### src/rtl/hist_peak_finder_pkg.sv
// Shared definitions for the histogram peak finder: FSM states, parameter defaults, histogram selects.
// Latency: n/a (types and constants only).
// Backpressure: n/a.
package hist_peak_finder_pkg;

  localparam int NB_DEF        = 6;
  localparam int NOC_W_DEF     = 21;
  localparam int PIXEL_NUM_DEF = 16;
  localparam int MIN_COUNT_DEF = 1;

  // hist_sel encodings
  localparam logic HIST_CH = 1'b0;
  localparam logic HIST_FH = 1'b1;

  typedef enum logic [1:0] {
    ST_IDLE    = 2'd0,
    ST_SCAN_CH = 2'd1,
    ST_SCAN_FH = 2'd2,
    ST_DONE    = 2'd3
  } state_t;

endpackage

### src/rtl/hist_peak_finder_tracker.sv
// Running argmax over a stream of bins; earliest arrival wins ties.
// Latency: maxNoc/maxAddr already include the bin presented this cycle (combinational look-ahead).
// Backpressure: none; every load_first/update cycle is consumed.
module peak_tracker
  import hist_peak_finder_pkg::*;
#(
  parameter int NB    = NB_DEF,
  parameter int NOC_W = NOC_W_DEF
) (
  input  logic             clk,
  input  logic             reset,
  input  logic             load_first,
  input  logic             update,
  input  logic [NB-1:0]    bin_addr,
  input  logic [NOC_W-1:0] bin_noc,
  output logic [NOC_W-1:0] maxNoc,
  output logic [NB-1:0]    maxAddr
);

  logic [NOC_W-1:0] runMax;
  logic [NB-1:0]    runAddr;

  // Best-so-far including the current bin: first bin loads, later bins replace only on a strictly larger count
  always_comb begin
    maxNoc  = runMax;
    maxAddr = runAddr;
    if (load_first) begin
      maxNoc  = bin_noc;
      maxAddr = bin_addr;
    end else if (update && (bin_noc > runMax)) begin
      maxNoc  = bin_noc;
      maxAddr = bin_addr;
    end
  end

  // Hold the running max between bins
  always_ff @(posedge clk or negedge reset) begin
    if (!reset) begin
      runMax  <= '0;
      runAddr <= '0;
    end else begin
      runMax  <= maxNoc;
      runAddr <= maxAddr;
    end
  end

endmodule

### src/rtl/hist_peak_finder.sv
// Per-pixel argmax over a coarse then a fine histogram; one result record per pixel.
// Latency: peak_valid pulses 1 cycle after the last fine bin is accepted; next pixel may start 2 cycles after it.
// Backpressure: none; out-of-order bins are dropped and flagged on sticky proto_err.
module hist_peak_finder
  import hist_peak_finder_pkg::*;
#(
  parameter int NB        = NB_DEF,
  parameter int NOC_W     = NOC_W_DEF,
  parameter int PIXEL_NUM = PIXEL_NUM_DEF,
  parameter int MIN_COUNT = MIN_COUNT_DEF
) (
  input  logic                         clk,
  input  logic                         reset,
  input  logic                         bin_valid,
  input  logic [NB-1:0]                bin_addr,
  input  logic [NOC_W-1:0]             bin_noc,
  input  logic                         hist_sel,
  input  logic                         bin_last,
  output logic                         busy,
  output logic                         peak_valid,
  output logic [NB-1:0]                peak_ch,
  output logic [NB-1:0]                peak_fh,
  output logic [NOC_W-1:0]             peak_max,
  output logic                         peak_hit,
  output logic [$clog2(PIXEL_NUM)-1:0] pixel_idx,
  output logic                         proto_err
);

  localparam int IDX_W = $clog2(PIXEL_NUM);

  state_t           state;
  state_t           nextState;
  logic             isCh;
  logic             isFh;
  logic             trkLoad;
  logic             trkUpd;
  logic             chDone;
  logic             fhDone;
  logic             binErr;
  logic             fhFirst;
  logic [NB-1:0]    chPeak;
  logic [IDX_W-1:0] pixCnt;
  logic [NOC_W-1:0] trkMax;
  logic [NB-1:0]    trkAddr;

  assign isCh = bin_valid && (hist_sel == HIST_CH);
  assign isFh = bin_valid && (hist_sel == HIST_FH);

  // One tracker serves both passes since the coarse and fine scans never overlap
  peak_tracker #(
    .NB    (NB),
    .NOC_W (NOC_W)
  ) uTracker (
    .clk        (clk),
    .reset      (reset),
    .load_first (trkLoad),
    .update     (trkUpd),
    .bin_addr   (bin_addr),
    .bin_noc    (bin_noc),
    .maxNoc     (trkMax),
    .maxAddr    (trkAddr)
  );

  // State register
  always_ff @(posedge clk or negedge reset) begin
    if (!reset) begin
      state <= ST_IDLE;
    end else begin
      state <= nextState;
    end
  end

  // Next-state: a single-bin coarse histogram goes straight from IDLE to the fine scan
  always_comb begin
    nextState = state;
    case (state)
      ST_IDLE:    if (isCh) nextState = bin_last ? ST_SCAN_FH : ST_SCAN_CH;
      ST_SCAN_CH: if (isCh && bin_last) nextState = ST_SCAN_FH;
      ST_SCAN_FH: if (isFh && bin_last) nextState = ST_DONE;
      ST_DONE:    nextState = ST_IDLE;
      default:    nextState = ST_IDLE;
    endcase
  end

  // Output/control decode: tracker strobes, pass completion and protocol errors per state
  always_comb begin
    busy       = (state != ST_IDLE);
    peak_valid = (state == ST_DONE);
    trkLoad    = 1'b0;
    trkUpd     = 1'b0;
    chDone     = 1'b0;
    fhDone     = 1'b0;
    binErr     = 1'b0;
    case (state)
      ST_IDLE: begin
        trkLoad = isCh;
        chDone  = isCh && bin_last;
        binErr  = isFh;
      end
      ST_SCAN_CH: begin
        trkUpd = isCh;
        chDone = isCh && bin_last;
        binErr = isFh;
      end
      ST_SCAN_FH: begin
        trkLoad = isFh && fhFirst;
        trkUpd  = isFh && !fhFirst;
        fhDone  = isFh && bin_last;
        binErr  = isCh;
      end
      ST_DONE: begin
        binErr = bin_valid;
      end
      default: ;
    endcase
  end

  // Result registers: coarse peak is parked internally so published fields only change at the DONE boundary
  always_ff @(posedge clk or negedge reset) begin
    if (!reset) begin
      fhFirst   <= 1'b0;
      chPeak    <= '0;
      pixCnt    <= '0;
      peak_ch   <= '0;
      peak_fh   <= '0;
      peak_max  <= '0;
      peak_hit  <= 1'b0;
      pixel_idx <= '0;
      proto_err <= 1'b0;
    end else begin
      if (binErr) proto_err <= 1'b1;
      if (chDone) begin
        chPeak  <= trkAddr;
        fhFirst <= 1'b1;
      end else if ((state == ST_SCAN_FH) && trkLoad) begin
        fhFirst <= 1'b0;
      end
      if (fhDone) begin
        peak_ch   <= chPeak;
        peak_fh   <= trkAddr;
        peak_max  <= trkMax;
        peak_hit  <= (trkMax >= NOC_W'(MIN_COUNT));
        pixel_idx <= pixCnt;
      end
      if (state == ST_DONE) begin
        pixCnt <= (pixCnt == IDX_W'(PIXEL_NUM - 1)) ? '0 : pixCnt + 1'b1;
      end
    end
  end

endmodule

### config.mk
export PLATFORM = asap7
export DESIGN_NAME = hist_peak_finder
export DESIGN_NICKNAME = d
export VERILOG_FILES = /design/src/rtl/hist_peak_finder_pkg.sv /design/src/rtl/hist_peak_finder_tracker.sv /design/src/rtl/hist_peak_finder.sv
export SDC_FILE = /design/constraint.sdc
export NUM_CORES = 1
export LEC_CHECK = 0
export BUFFER_PORTS_ARGS = -buffer_cell BUFx4_ASAP7_75t_R
export CAP_MARGIN = 20
export CORE_ASPECT_RATIO = 1.75
export CORE_UTILIZATION = 60
export CORNER = BC
export CTS_CLUSTER_DIAMETER = 10
export CTS_CLUSTER_SIZE = 20
export DETAILED_ROUTE_END_ITERATION = 10
export GPL_TIMING_DRIVEN = 0
export PLACE_DENSITY = 0.94
export SLEW_MARGIN = 0
export SYNTH_ARGS = -nofsm -noshare
export SYNTH_HDL_FRONTEND = slang
export SYNTH_SLANG_ARGS = --single-unit
### constraint.sdc
# times in ps, capacitances in fF
create_clock -name clk -period 410 [get_ports clk]
set_input_delay 82 -clock clk [delete_from_list [all_inputs] [get_ports clk]]
set_output_delay 82 -clock clk [all_outputs]
set_load 1 [all_outputs]
==> run summary, run 1 <==
Outcome
- status: finished, final reports clean

CTS
- number of setup buffers added after CTS: 0
- # resized after CTS: 0
- clock root buffer master: BUFx4
- number of buffers created by CTS: 9
- maximum number of buffers from clock root to sink: 2
- source-to-sink clock delay at the later pin of the worst-skew pair: 49 ps
- clock tree from TritonCTS: built
- CTS H-tree lvls: 3
- Sinks on Clock Net: 79
- clock transition at the register clock pins on the worst setup and hold paths after CTS: 20 ps
- CTS hold repair buffers: 0

Synth
- cell accounting for the most synthesized area: DFFASRHQNx1
- synthesized area divided by synthesized cell count: 0.151 um2
- post-synth cell types: 35
- count of mapped cells out of synthesis: 401
- Ys Warns: 1
- most instantiated flip-flop cell in the synthesis netlist: DFFASRHQNx1
- proportion of register bits with asynchronous set or reset after synthesis: 100%
- main area contributors after synthesis: DFFASRHQNx1, AO21x2, NOR2x1, OA21x2, AO21x1
- Synth top area share: 49.5%
- fraction of the yosys area taken by sequential cells: 49.5%
- total standard cell area after synthesis: 60.5 um2
- flip-flop and latch count after synthesis: 79

Drt
- drt first-iter violations: 87
- drt wl/cell: 1.88 um
- vias per inst: 6.41
- Routed Antenna Nets: 0
- total iterations of the first detailed-routing run: 4
- post-route M2 wirelength: 357 um
- M4 routed WL: 129 um
- top metal layer carrying routed signals: M5
- wire length on M3: 698 um
- sum of routed wire length over all layers: 1.24 mm
- detailed-route DRC error count: 0
- vias after detailed routing: 4244

Power and ir drop
- Cell Pwr Density: 20300 mW/mm2
- share of total power in combinational logic: 49.0%
- net switching power figure: 524 uW
- Internal Dissipation: 1010 uW
- total power draw: 1530 uW
- sequential share of power: 38.3%
- switching power as a share of total power: 34.2%
- relative contribution of the clock network to total power: 12.6%
- Peak supply drop: 0.00467 V
- Leakage Power: 0.0379 uW

Floorplan
- width of the chip: 9.59 um
- core footprint: 98.0 um2
- number of I/O pins: 73
- die area: 147 um2
- Placement Rows: 48
- Die H: 15.3 um
- initial core utilization: 61.7%

Worst setup path
- worst endpoint required time: 444 ps
- largest delay contributor family on the critical path: simple AND/OR/NAND/NOR gates
- cells along the critical path: XOR2x2 -> AND4x1 -> AND4x1 -> AO221x1 -> OAI21x1 -> NAND2x2 -> BUFx6f -> AND2x2 -> OR3x1 -> OA31x2
- top fanout value on the critical path: 10
- combined buffer and inverter count along the critical path: 1
- Slowest-stage cell, CP: DFFASRHQNx1
- Startpoint Class: flip-flop
- crit-path most repeated cell: AND4x1
- maximum cell stage delay along the critical path: 62 ps
- Crit Path Class: flip-flop to flip-flop
- CP arrival: 340 ps
- nature of the critical path endpoint: flip-flop

Layout
- Layout Nets: 593
- post-synthesis to final-layout area growth: 25.1%
- fraction of layout cells with a size suffix above 1: 39.8%
- Post-Layout Inst Area: 75.7 um2
- Diodes inserted: 0

GRT
- pin count of the biggest net entering global routing: 80
- global-route total usage across every layer: 10.8%
- wire length of the first global-routing pass: 1.96 mm
- number of global-route vias before repair: 4191
- global route overflow: 0

STA
- unrepaired setup endpoints after global routing: no
- min Tclk post-route: 306 ps
- FMAX: 3270 MHz
- count of endpoints failing setup in the final report: 0
- Fin Clk Skew: 4.05 ps
- worst slack on hold paths: 37.4 ps
- number of max-slew violations in the final report: 0
- count of final hold-check violations: 0
- Setup TNS Final: 0 ps
- transition time at the pin with the least slew margin: 191 ps
- Final Cycle Share: 74.6%
- Max transition margin: 40.3%

Place
- Port Buf Inserts: 71
- cell area reported after detailed placement: 73.9 um2
- detailed placement HPWL: 955 um
- routability cong.: 0.611

Run
- number of violations of the max-capacitance limit: 0

Min path
- worst min-delay path class: flip-flop to flip-flop

worst paths after layout:
check | startpoint | to | slack, ps | cells past startpoint
min | proto_err | proto_err | 37 | 1
max reg2reg | uTracker.runMax[11] | peak_hit | 104 | 10
max | uTracker.runMax[11] | peak_hit | 104 | 10
min in group asynchronous | reset | peak_ch[0] | 52 | 1
min reg2reg | proto_err | proto_err | 37 | 1
max in group asynchronous | reset | peak_max[10] | 305 | 1
registers in the layout (all words and copies together), names as in the netlist, 2 cells and up:
| name | cells |
|---|---|
| chPeak | 6 |
| peak_ch | 6 |
| peak_fh | 6 |
| peak_max | 21 |
| pixCnt | 4 |
| pixel_idx | 4 |
| state | 2 |
| uTracker.runAddr | 6 |
| uTracker.runMax | 21 |
metrics by stage:
stage | util, % | std cells | setup slack, ps
4_1_cts | 77.2 | 662 | 111
3_5_place_dp | 75.5 | 646 | 73.1
6_report | 77.2 | 662 | 104
3_3_place_gp | 75.5 | 646 | 74.1
2_1_floorplan | - | 479 | 110
5_1_grt | 77.2 | 662 | 102
layout by cell type, fill, tap and decap left out, drive strengths merged, types with 4 or more instances in the layout:
cell type  count
AO21          62
OR2            6
AND4           6
AO22           5
OR3            6
NOR2          36
OA21          25
XOR2          14
DFFASRHQN     79
AND2          28
TIEHI         79
BUF          102
INV           50
AND3           5
NAND2         27
OR4            5
OAI21          4
cells in the mapped netlist, types with 4 or more instances:
cell         number
XOR2x2           14
NAND2x1          26
AO21x2           33
OR2x2             6
OR4x1             5
AND2x2           28
AND4x1            6
DFFASRHQNx1      79
OA21x2           25
AO22x1            5
NOR2x1           36
AO21x1           29
BUFx6f            5
BUFx2            13
OR3x1             6
OAI21x1           4
INVx1            46
AND3x1            5
kinds of logic after synthesis:
logic type,after synthesis,share of synthesized area (%)
fa+ha+maj,2,0.434
simple gates,126,19.7
buf+inv,65,6.24
flops,79,49.5
compound gates,112,19.8
xor+xnor,16,4.24
other cells,1,0.0723
metal layers:
metal	global-route usage, %	up-vias
M4	3.42	64
M5	4.07	0
M3	24.9	295
M6	0	0
M1	-	1569
M2	20.2	2316
M7	0	-
area by class of cell:
type	count	area, um2
fillers	436	22.3
repair buffers	71	7.25
well taps	96	2.80
flip-flops and latches	79	29.9
clock inverters	4	0.321
plain buffers	19	1.76
multi-input cells	256	26.7
clock buffers	12	1.40
inverters	46	2.01
tie cells	79	3.46
power groups by stage:
stage | Combinational [uW] | Sequential, uW | Clock [uW]
after floorplan | 558 | 579 | 0
after global placement | 738 | 591 | 0
after detailed placement | 748 | 595 | 0
after CTS | 751 | 587 | 193
after global routing | 781 | 595 | 202
final | 752 | 588 | 194
Note: power is estimated with default switching activity, not from simulation.
==> run 2, diff against run 1 <==
Settings changed: ABC_AREA set to 1, CORE_UTILIZATION 60 to 53, PLACE_DENSITY 0.94 to 0.87.
Clock period 410 ps to 247 ps, I/O delays scaled along.
==> run summary, run 2 <==
Synth
- Ys Warns: 1
- fraction of the yosys area taken by sequential cells: 40.3%
- total standard cell area after synthesis: 74.3 um2
- synthesized area divided by synthesized cell count: 0.138 um2
- count of mapped cells out of synthesis: 538
- cell accounting for the most synthesized area: DFFASRHQNx1
- most instantiated flip-flop cell in the synthesis netlist: DFFASRHQNx1
- proportion of register bits with asynchronous set or reset after synthesis: 100%
- leading cell type by number of instances after synthesis: INVx1
- main area contributors after synthesis: DFFASRHQNx1, NOR2x1, AO21x1, NAND2x1, INVx1
- post-synth cell types: 31
- flip-flop and latch count after synthesis: 79
- Synth top area share: 40.3%
- leading cell types by count after synthesis: INVx1, DFFASRHQNx1, NOR2x1

Place
- detailed placement HPWL: 1.20 mm
- Port Buf Inserts: 66
- routability cong.: 0.592
- pre-CTS setup slack: -73.2 ps

Worst setup path
- cells along the critical path: BUFx3 -> XNOR2x2 -> NOR2x2 -> NAND2x2 -> NOR2x2 -> NAND2x1 -> OAI21x1 -> AOI21x1 -> BUFx6f -> OAI21x1 -> NAND2x1 -> NAND2x1 -> NOR2x1 -> NAND2x1 -> NOR2x1 -> AOI21x1
- nature of the critical path endpoint: flip-flop
- Crit Path Class: flip-flop to flip-flop
- worst endpoint required time: 281 ps
- Slowest-stage cell, CP: DFFASRHQNx1
- maximum cell stage delay along the critical path: 48 ps
- CP arrival: 312 ps
- top fanout value on the critical path: 10
- Worst R2R Start: uTracker.runMax[18]
- Startpoint Class: flip-flop
- worst r2r path cells: 16
- worst reg-to-reg setup slack: -31 ps
- crit-path most repeated cell: NAND2x1
- Crit Reg-Reg Endpoint: peak_hit

Power and ir drop
- Peak supply drop: 0.00715 V
- Leakage Power: 0.0521 uW
- Cell Pwr Density: 35300 mW/mm2
- total power draw: 3340 uW

Drt
- sum of routed wire length over all layers: 1.53 mm
- Routed Antenna Nets: 0
- drt first-iter violations: 76
- vias per inst: 6.00
- wire length on M3: 917 um
- M4 routed WL: 101 um
- post-route M2 wirelength: 446 um
- total iterations of the first detailed-routing run: 3
- detailed-route DRC error count: 0
- vias after detailed routing: 5084
- drt wl/cell: 1.81 um

CTS
- clock tree from TritonCTS: built
- CTS H-tree lvls: 3
- CTS hold repair buffers: 0
- source-to-sink clock delay at the later pin of the worst-skew pair: 47 ps
- Sinks on Clock Net: 79
- clock transition at the register clock pins on the worst setup and hold paths after CTS: 17 ps
- clock root buffer master: BUFx4
- number of buffers created by CTS: 9
- maximum number of buffers from clock root to sink: 2

Floorplan
- initial core utilization: 54.2%
- width of the chip: 10.9 um
- Placement Rows: 57
- core footprint: 137 um2
- Die H: 17.7 um
- number of I/O pins: 73
- die area: 193 um2

Layout
- largest registers in the final layout: peak_max: 21 flops, uTracker.runMax: 21 flops
- Diodes inserted: 0
- Fillers: 637
- post-synthesis to final-layout area growth: 27.4%
- Layout Nets: 761
- top library cells by usage in the layout, fill and taps aside: INVx1, DFFASRHQNx1, TIEHIx1, NOR2x1, BUFx4
- most common cell after layout, fill and taps aside: INVx1
- fraction of layout cells with a size suffix above 1: 31.9%

GRT
- number of global-route vias before repair: 5094
- pin count of the biggest net entering global routing: 80
- wire length of the first global-routing pass: 2.43 mm
- global route overflow: 0
- global-route total usage across every layer: 9.90%

Outcome
- violated checks: negative setup slack
- status: finished with violations

Min path
- worst min-delay path class: input pin to async pin

STA
- Setup TNS Final: -448 ps
- min Tclk post-route: 278 ps
- Max transition margin: 34.0%
- number of max-slew violations in the final report: 0
- count of endpoints failing setup in the final report: 28
- unrepaired setup endpoints after global routing: yes
- count of final hold-check violations: 0
- Fin Clk Skew: 3.44 ps
- slack of the critical path: -31.4 ps
- FMAX: 3590 MHz
- Final Cycle Share: 113%
- transition time at the pin with the least slew margin: 211 ps

Run
- number of violations of the max-capacitance limit: 0

==> run 2: cell count changes in the layout (fill, tap and decap cells not counted), moves of 14 or more <==
cell | previous run | this run
INVx1 | 46 | 90
NOR2x1 | 36 | 75
AO21x2 | 33 | 1
BUFx3 | 1 | 33
OAI21x1 | 4 | 34
AO21x1 | 29 | 53
NAND2x2 | 1 | 23
OA21x2 | 25 | 4
AND2x2 | 28 | 8
NAND2x1 | 26 | 44
NOR2x2 | 0 | 15
NAND3x1 | 3 | 17
==> run 2: cell type report <==
type / instances / area [um2] / area share (%)
tap: 114 / 3.32 / 3.51
sequential: 79 / 29.9 / 31.6
clock inverter: 1 / 0.0729 / 0.0770
multi-input combinational: 339 / 38.3 / 40.4
tie: 79 / 3.46 / 3.65
inverter: 97 / 4.34 / 4.59
clock buffer: 15 / 1.94 / 2.05
timing repair buffer: 102 / 10.2 / 10.8
buffer: 22 / 3.03 / 3.20
==> run 2: report_power, final <==
group          internal [uW]  switching (uW)  leakage [uW]
Clock                    199             160       0.00166
Combinational            979             994        0.0412
Sequential               825             182       0.00922
==> run 2: routing by layer <==
metal / vias to the layer above / GRT usage [%] / part of all wire, %
M2: 2799 / 17.3 / 29
M6: 0 / 0 / 0
M4: 64 / 2.10 / 6.6
M1: 1944 / - / -
M7: - / 0 / 0
M3: 277 / 24.6 / 60
M5: 0 / 3.57 / 4.2
==> run 2: metrics by stage <==
stage | instance area [um2] | util (%) | instances | hold slack [ps]
final | 94.6 | 69.0 | 848 | 10.8
after detailed placement | 88.2 | 64.3 | 796 | 46.4
after floorplan | 78.1 | - | 616 | 32.5
after global routing | 94.6 | 69.0 | 848 | 10.4
after global placement | 88.2 | 64.3 | 796 | 45.7
after CTS | 94.1 | 68.6 | 847 | 11.8
==> run 2: repair_timing <==
| action | CTS | global route |
|---|---|---|
| setup buffers | 35 | 1 |
| endpoints found under the setup margin | 54 | 45 |
| gates resized for setup | 13 | 4 |
| endpoints found under the hold margin | 0 | 0 |
| pin swaps | 25 | 9 |
==> run 2: critical path, delay by kind of cell (launching register included) <==
family / cells / cell delay (ps)
AND/OR/NAND/NOR: 9 / 96
flip-flops: 1 / 48
AO/OA/AOI/OAI: 4 / 47
XOR/XNOR: 1 / 27
buffers and inverters: 2 / 40
==> run 2: cells by family (layout without fill, tap and decap cells) <==
group	count (synthesis)	count (layout)	synth area share [%]
other cells	1	79	0.0589
xor+xnor	35	35	7.60
flops	79	79	40.3
buf+inv	119	237	9.32
compound gates	109	109	15.2
simple gates	195	195	27.5
==> run 2: worst max-delay path by stage <==
stage / from / end / slack (ps) / depth (start not counted)
after floorplan: uTracker.runMax[16] / peak_hit / -34 / 15
after global placement: bin_noc[10] / peak_hit / -68 / 16
after detailed placement: bin_noc[10] / peak_hit / -73 / 16
after CTS: uTracker.runMax[20] / peak_hit / -27 / 15
after global routing: uTracker.runMax[18] / peak_hit / -38 / 15
final: uTracker.runMax[18] / peak_hit / -31 / 16
==> run 3, diff against run 2 <==
--- a/config.mk
+++ b/config.mk
@@ -10,11 +10,12 @@
 export CAP_MARGIN = 20
 export CORE_ASPECT_RATIO = 1.75
-export CORE_UTILIZATION = 53
+export CORE_UTILIZATION = 54
 export CORNER = BC
+export CTS_BUF_LIST = BUFx8_ASAP7_75t_R
 export CTS_CLUSTER_DIAMETER = 10
 export CTS_CLUSTER_SIZE = 20
 export DETAILED_ROUTE_END_ITERATION = 10
 export GPL_TIMING_DRIVEN = 0
-export PLACE_DENSITY = 0.87
+export PLACE_DENSITY = 0.89
 export SLEW_MARGIN = 0
 export SYNTH_ARGS = -nofsm -noshare
==> constraint.sdc (replaced) <==
# times in ps, capacitances in fF
create_clock -name clk -period 247 [get_ports clk]
set_input_delay 49.4 -clock clk [delete_from_list [all_inputs] [get_ports clk]]
set_output_delay 49.4 -clock clk [all_outputs]
set_load 0.5 [all_outputs]
==> run summary, run 3 (synthesis gave the netlist of run 2 again) <==
Drt
- vias after detailed routing: 5158
- post-route M2 wirelength: 432 um
- wire length on M3: 925 um
- Routed Antenna Nets: 0
- drt wl/cell: 1.83 um
- sum of routed wire length over all layers: 1.56 mm
- vias per inst: 6.05
- M4 routed WL: 119 um
- total iterations of the first detailed-routing run: 3
- detailed-route DRC error count: 0
- drt first-iter violations: 90

Worst setup path
- crit-path most repeated cell: NAND2x1
- Crit Path Class: flip-flop to flip-flop
- Slowest-stage cell, CP: DFFASRHQNx1
- nature of the critical path endpoint: flip-flop
- Startpoint Class: flip-flop
- maximum cell stage delay along the critical path: 51 ps
- CP arrival: 312 ps
- worst endpoint required time: 275 ps
- cells along the critical path: XOR2x2 -> NAND2x2 -> NOR2x2 -> NAND2x2 -> NOR2x2 -> AOI21x1 -> OAI21x1 -> BUFx6f -> BUFx12f -> NAND3x1 -> NAND2x1 -> NAND2x1 -> NOR2x1 -> NAND2x1 -> NOR2x1 -> AOI21x1
- top fanout value on the critical path: 5
- combined buffer and inverter count along the critical path: 2
- largest delay contributor family on the critical path: simple AND/OR/NAND/NOR gates

Layout
- most common cell after layout, fill and taps aside: INVx1
- largest registers in the final layout: peak_max: 21 flops, uTracker.runMax: 21 flops
- fraction of layout cells with a size suffix above 1: 31.3%
- Layout Nets: 766
- top library cells by usage in the layout, fill and taps aside: INVx1, DFFASRHQNx1, TIEHIx1, NOR2x1, BUFx4
- post-synthesis to final-layout area growth: 27.8%
- Diodes inserted: 0
- Fillers: 591
- Final Util: 70.1%

STA
- count of endpoints failing setup in the final report: 40
- number of max-slew violations in the final report: 0
- Final Cycle Share: 115%
- Setup TNS Final: -628 ps
- Fin Clk Skew: 2.55 ps
- min Tclk post-route: 285 ps
- FMAX: 3510 MHz
- transition time at the pin with the least slew margin: 181 ps
- count of final hold-check violations: 0
- unrepaired setup endpoints after global routing: yes
- slack of the critical path: -37.5 ps
- Max transition margin: 43.4%

Power and ir drop
- Cell Pwr Density: 34900 mW/mm2
- Peak supply drop: 0.00782 V
- Leakage Power: 0.0530 uW

Place
- routability cong.: 0.594
- Port Buf Inserts: 66
- detailed placement HPWL: 1.18 mm

CTS
- number of buffers created by CTS: 9
- clock transition at the register clock pins on the worst setup and hold paths after CTS: 13 ps
- clock tree from TritonCTS: built
- source-to-sink clock delay at the later pin of the worst-skew pair: 40 ps
- Sinks on Clock Net: 79
- CTS H-tree lvls: 3
- clock root buffer master: BUFx8
- maximum number of buffers from clock root to sink: 2

GRT
- global-route total usage across every layer: 10.1%
- number of global-route vias before repair: 5140
- pin count of the biggest net entering global routing: 80
- wire length of the first global-routing pass: 2.47 mm
- global route overflow: 0

Outcome
- status: finished with violations
- violated checks: negative setup slack

Floorplan
- Placement Rows: 57
- initial core utilization: 54.8%
- Die H: 17.5 um
- core footprint: 135 um2
- number of I/O pins: 73
- die area: 190 um2
- width of the chip: 10.9 um

Min path
- worst min-delay path class: input pin to flip-flop

Run
- number of violations of the max-capacitance limit: 0

==> run 3: worst paths after layout <==
kind                                     start                   to  slack (ps)  depth (start not counted)
hold reg to reg            uTracker.runAddr[2]  uTracker.runAddr[2]          46                          2
setup / recovery           uTracker.runMax[20]             peak_hit         -38                         16
min in group asynchronous                reset         pixel_idx[0]          24                          1
max in group asynchronous                reset           peak_fh[5]         168                          1
hold / removal                      bin_noc[8]   uTracker.runMax[8]          23                          3
setup reg to reg           uTracker.runMax[20]             peak_hit         -38                         16
==> run 3: repair_timing <==
item                                    CTS  global route
pin swaps                                 7            38
resized for setup                         6            10
hold buffers                              0             0
setup buffers                            28            11
endpoints found under the setup margin   54            42
gates cloned                              0             2
==> run 3: final cells by class <==
class	instances	area, um2	share of cell area [%]
Clock buffer	10	1.75	1.84
Sequential cell	79	29.9	31.6
Clock inverter	5	0.321	0.338
Tap cell	114	3.32	3.50
Buffer	22	3.03	3.20
Timing Repair Buffer	107	10.9	11.5
Inverter	97	4.34	4.58
Tie cell	79	3.46	3.64
Multi-Input combinational cell	339	37.8	39.9
==> run 3: through the flow <==
stage          setup WS [ps]  instance area [um2]  power (uW)  hold slack [ps]  std cells
2_1_floorplan          -33.8                 78.1        2360             32.5        616
3_3_place_gp           -67.8                 88.2        2720             46.0        796
3_5_place_dp           -70.2                 88.2        2760             46.1        796
4_1_cts                -28.8                 93.1        3250             20.8        839
5_1_grt                -43.9                 94.9        3410             21.8        852
6_report               -37.5                 94.9        3310             23.2        852
==> run 3: report_power, final <==
part	leakage, uW	switching (uW)	total [uW]	internal, uW
clock	0.00172	169	360	191
combinational	0.0421	967	1940	977
sequential	0.00922	181	1010	827
total	0.0530	1320	3310	1990
==> run 3: worst min-delay path, stage by stage <==
cell	delay (ps)
BUFx6f	11
OAI21x1	6
NAND2x2	7
==> run 3: layer usage <==
metal  part of all wire, %  vias up  GRT usage, %
M1                       -     1954             -
M2                      28     2808          17.9
M3                      59      336          24.9
M4                     7.7       60          2.20
M5                     5.0        0          3.52
M6                       0        0             0
M7                       0        -             0
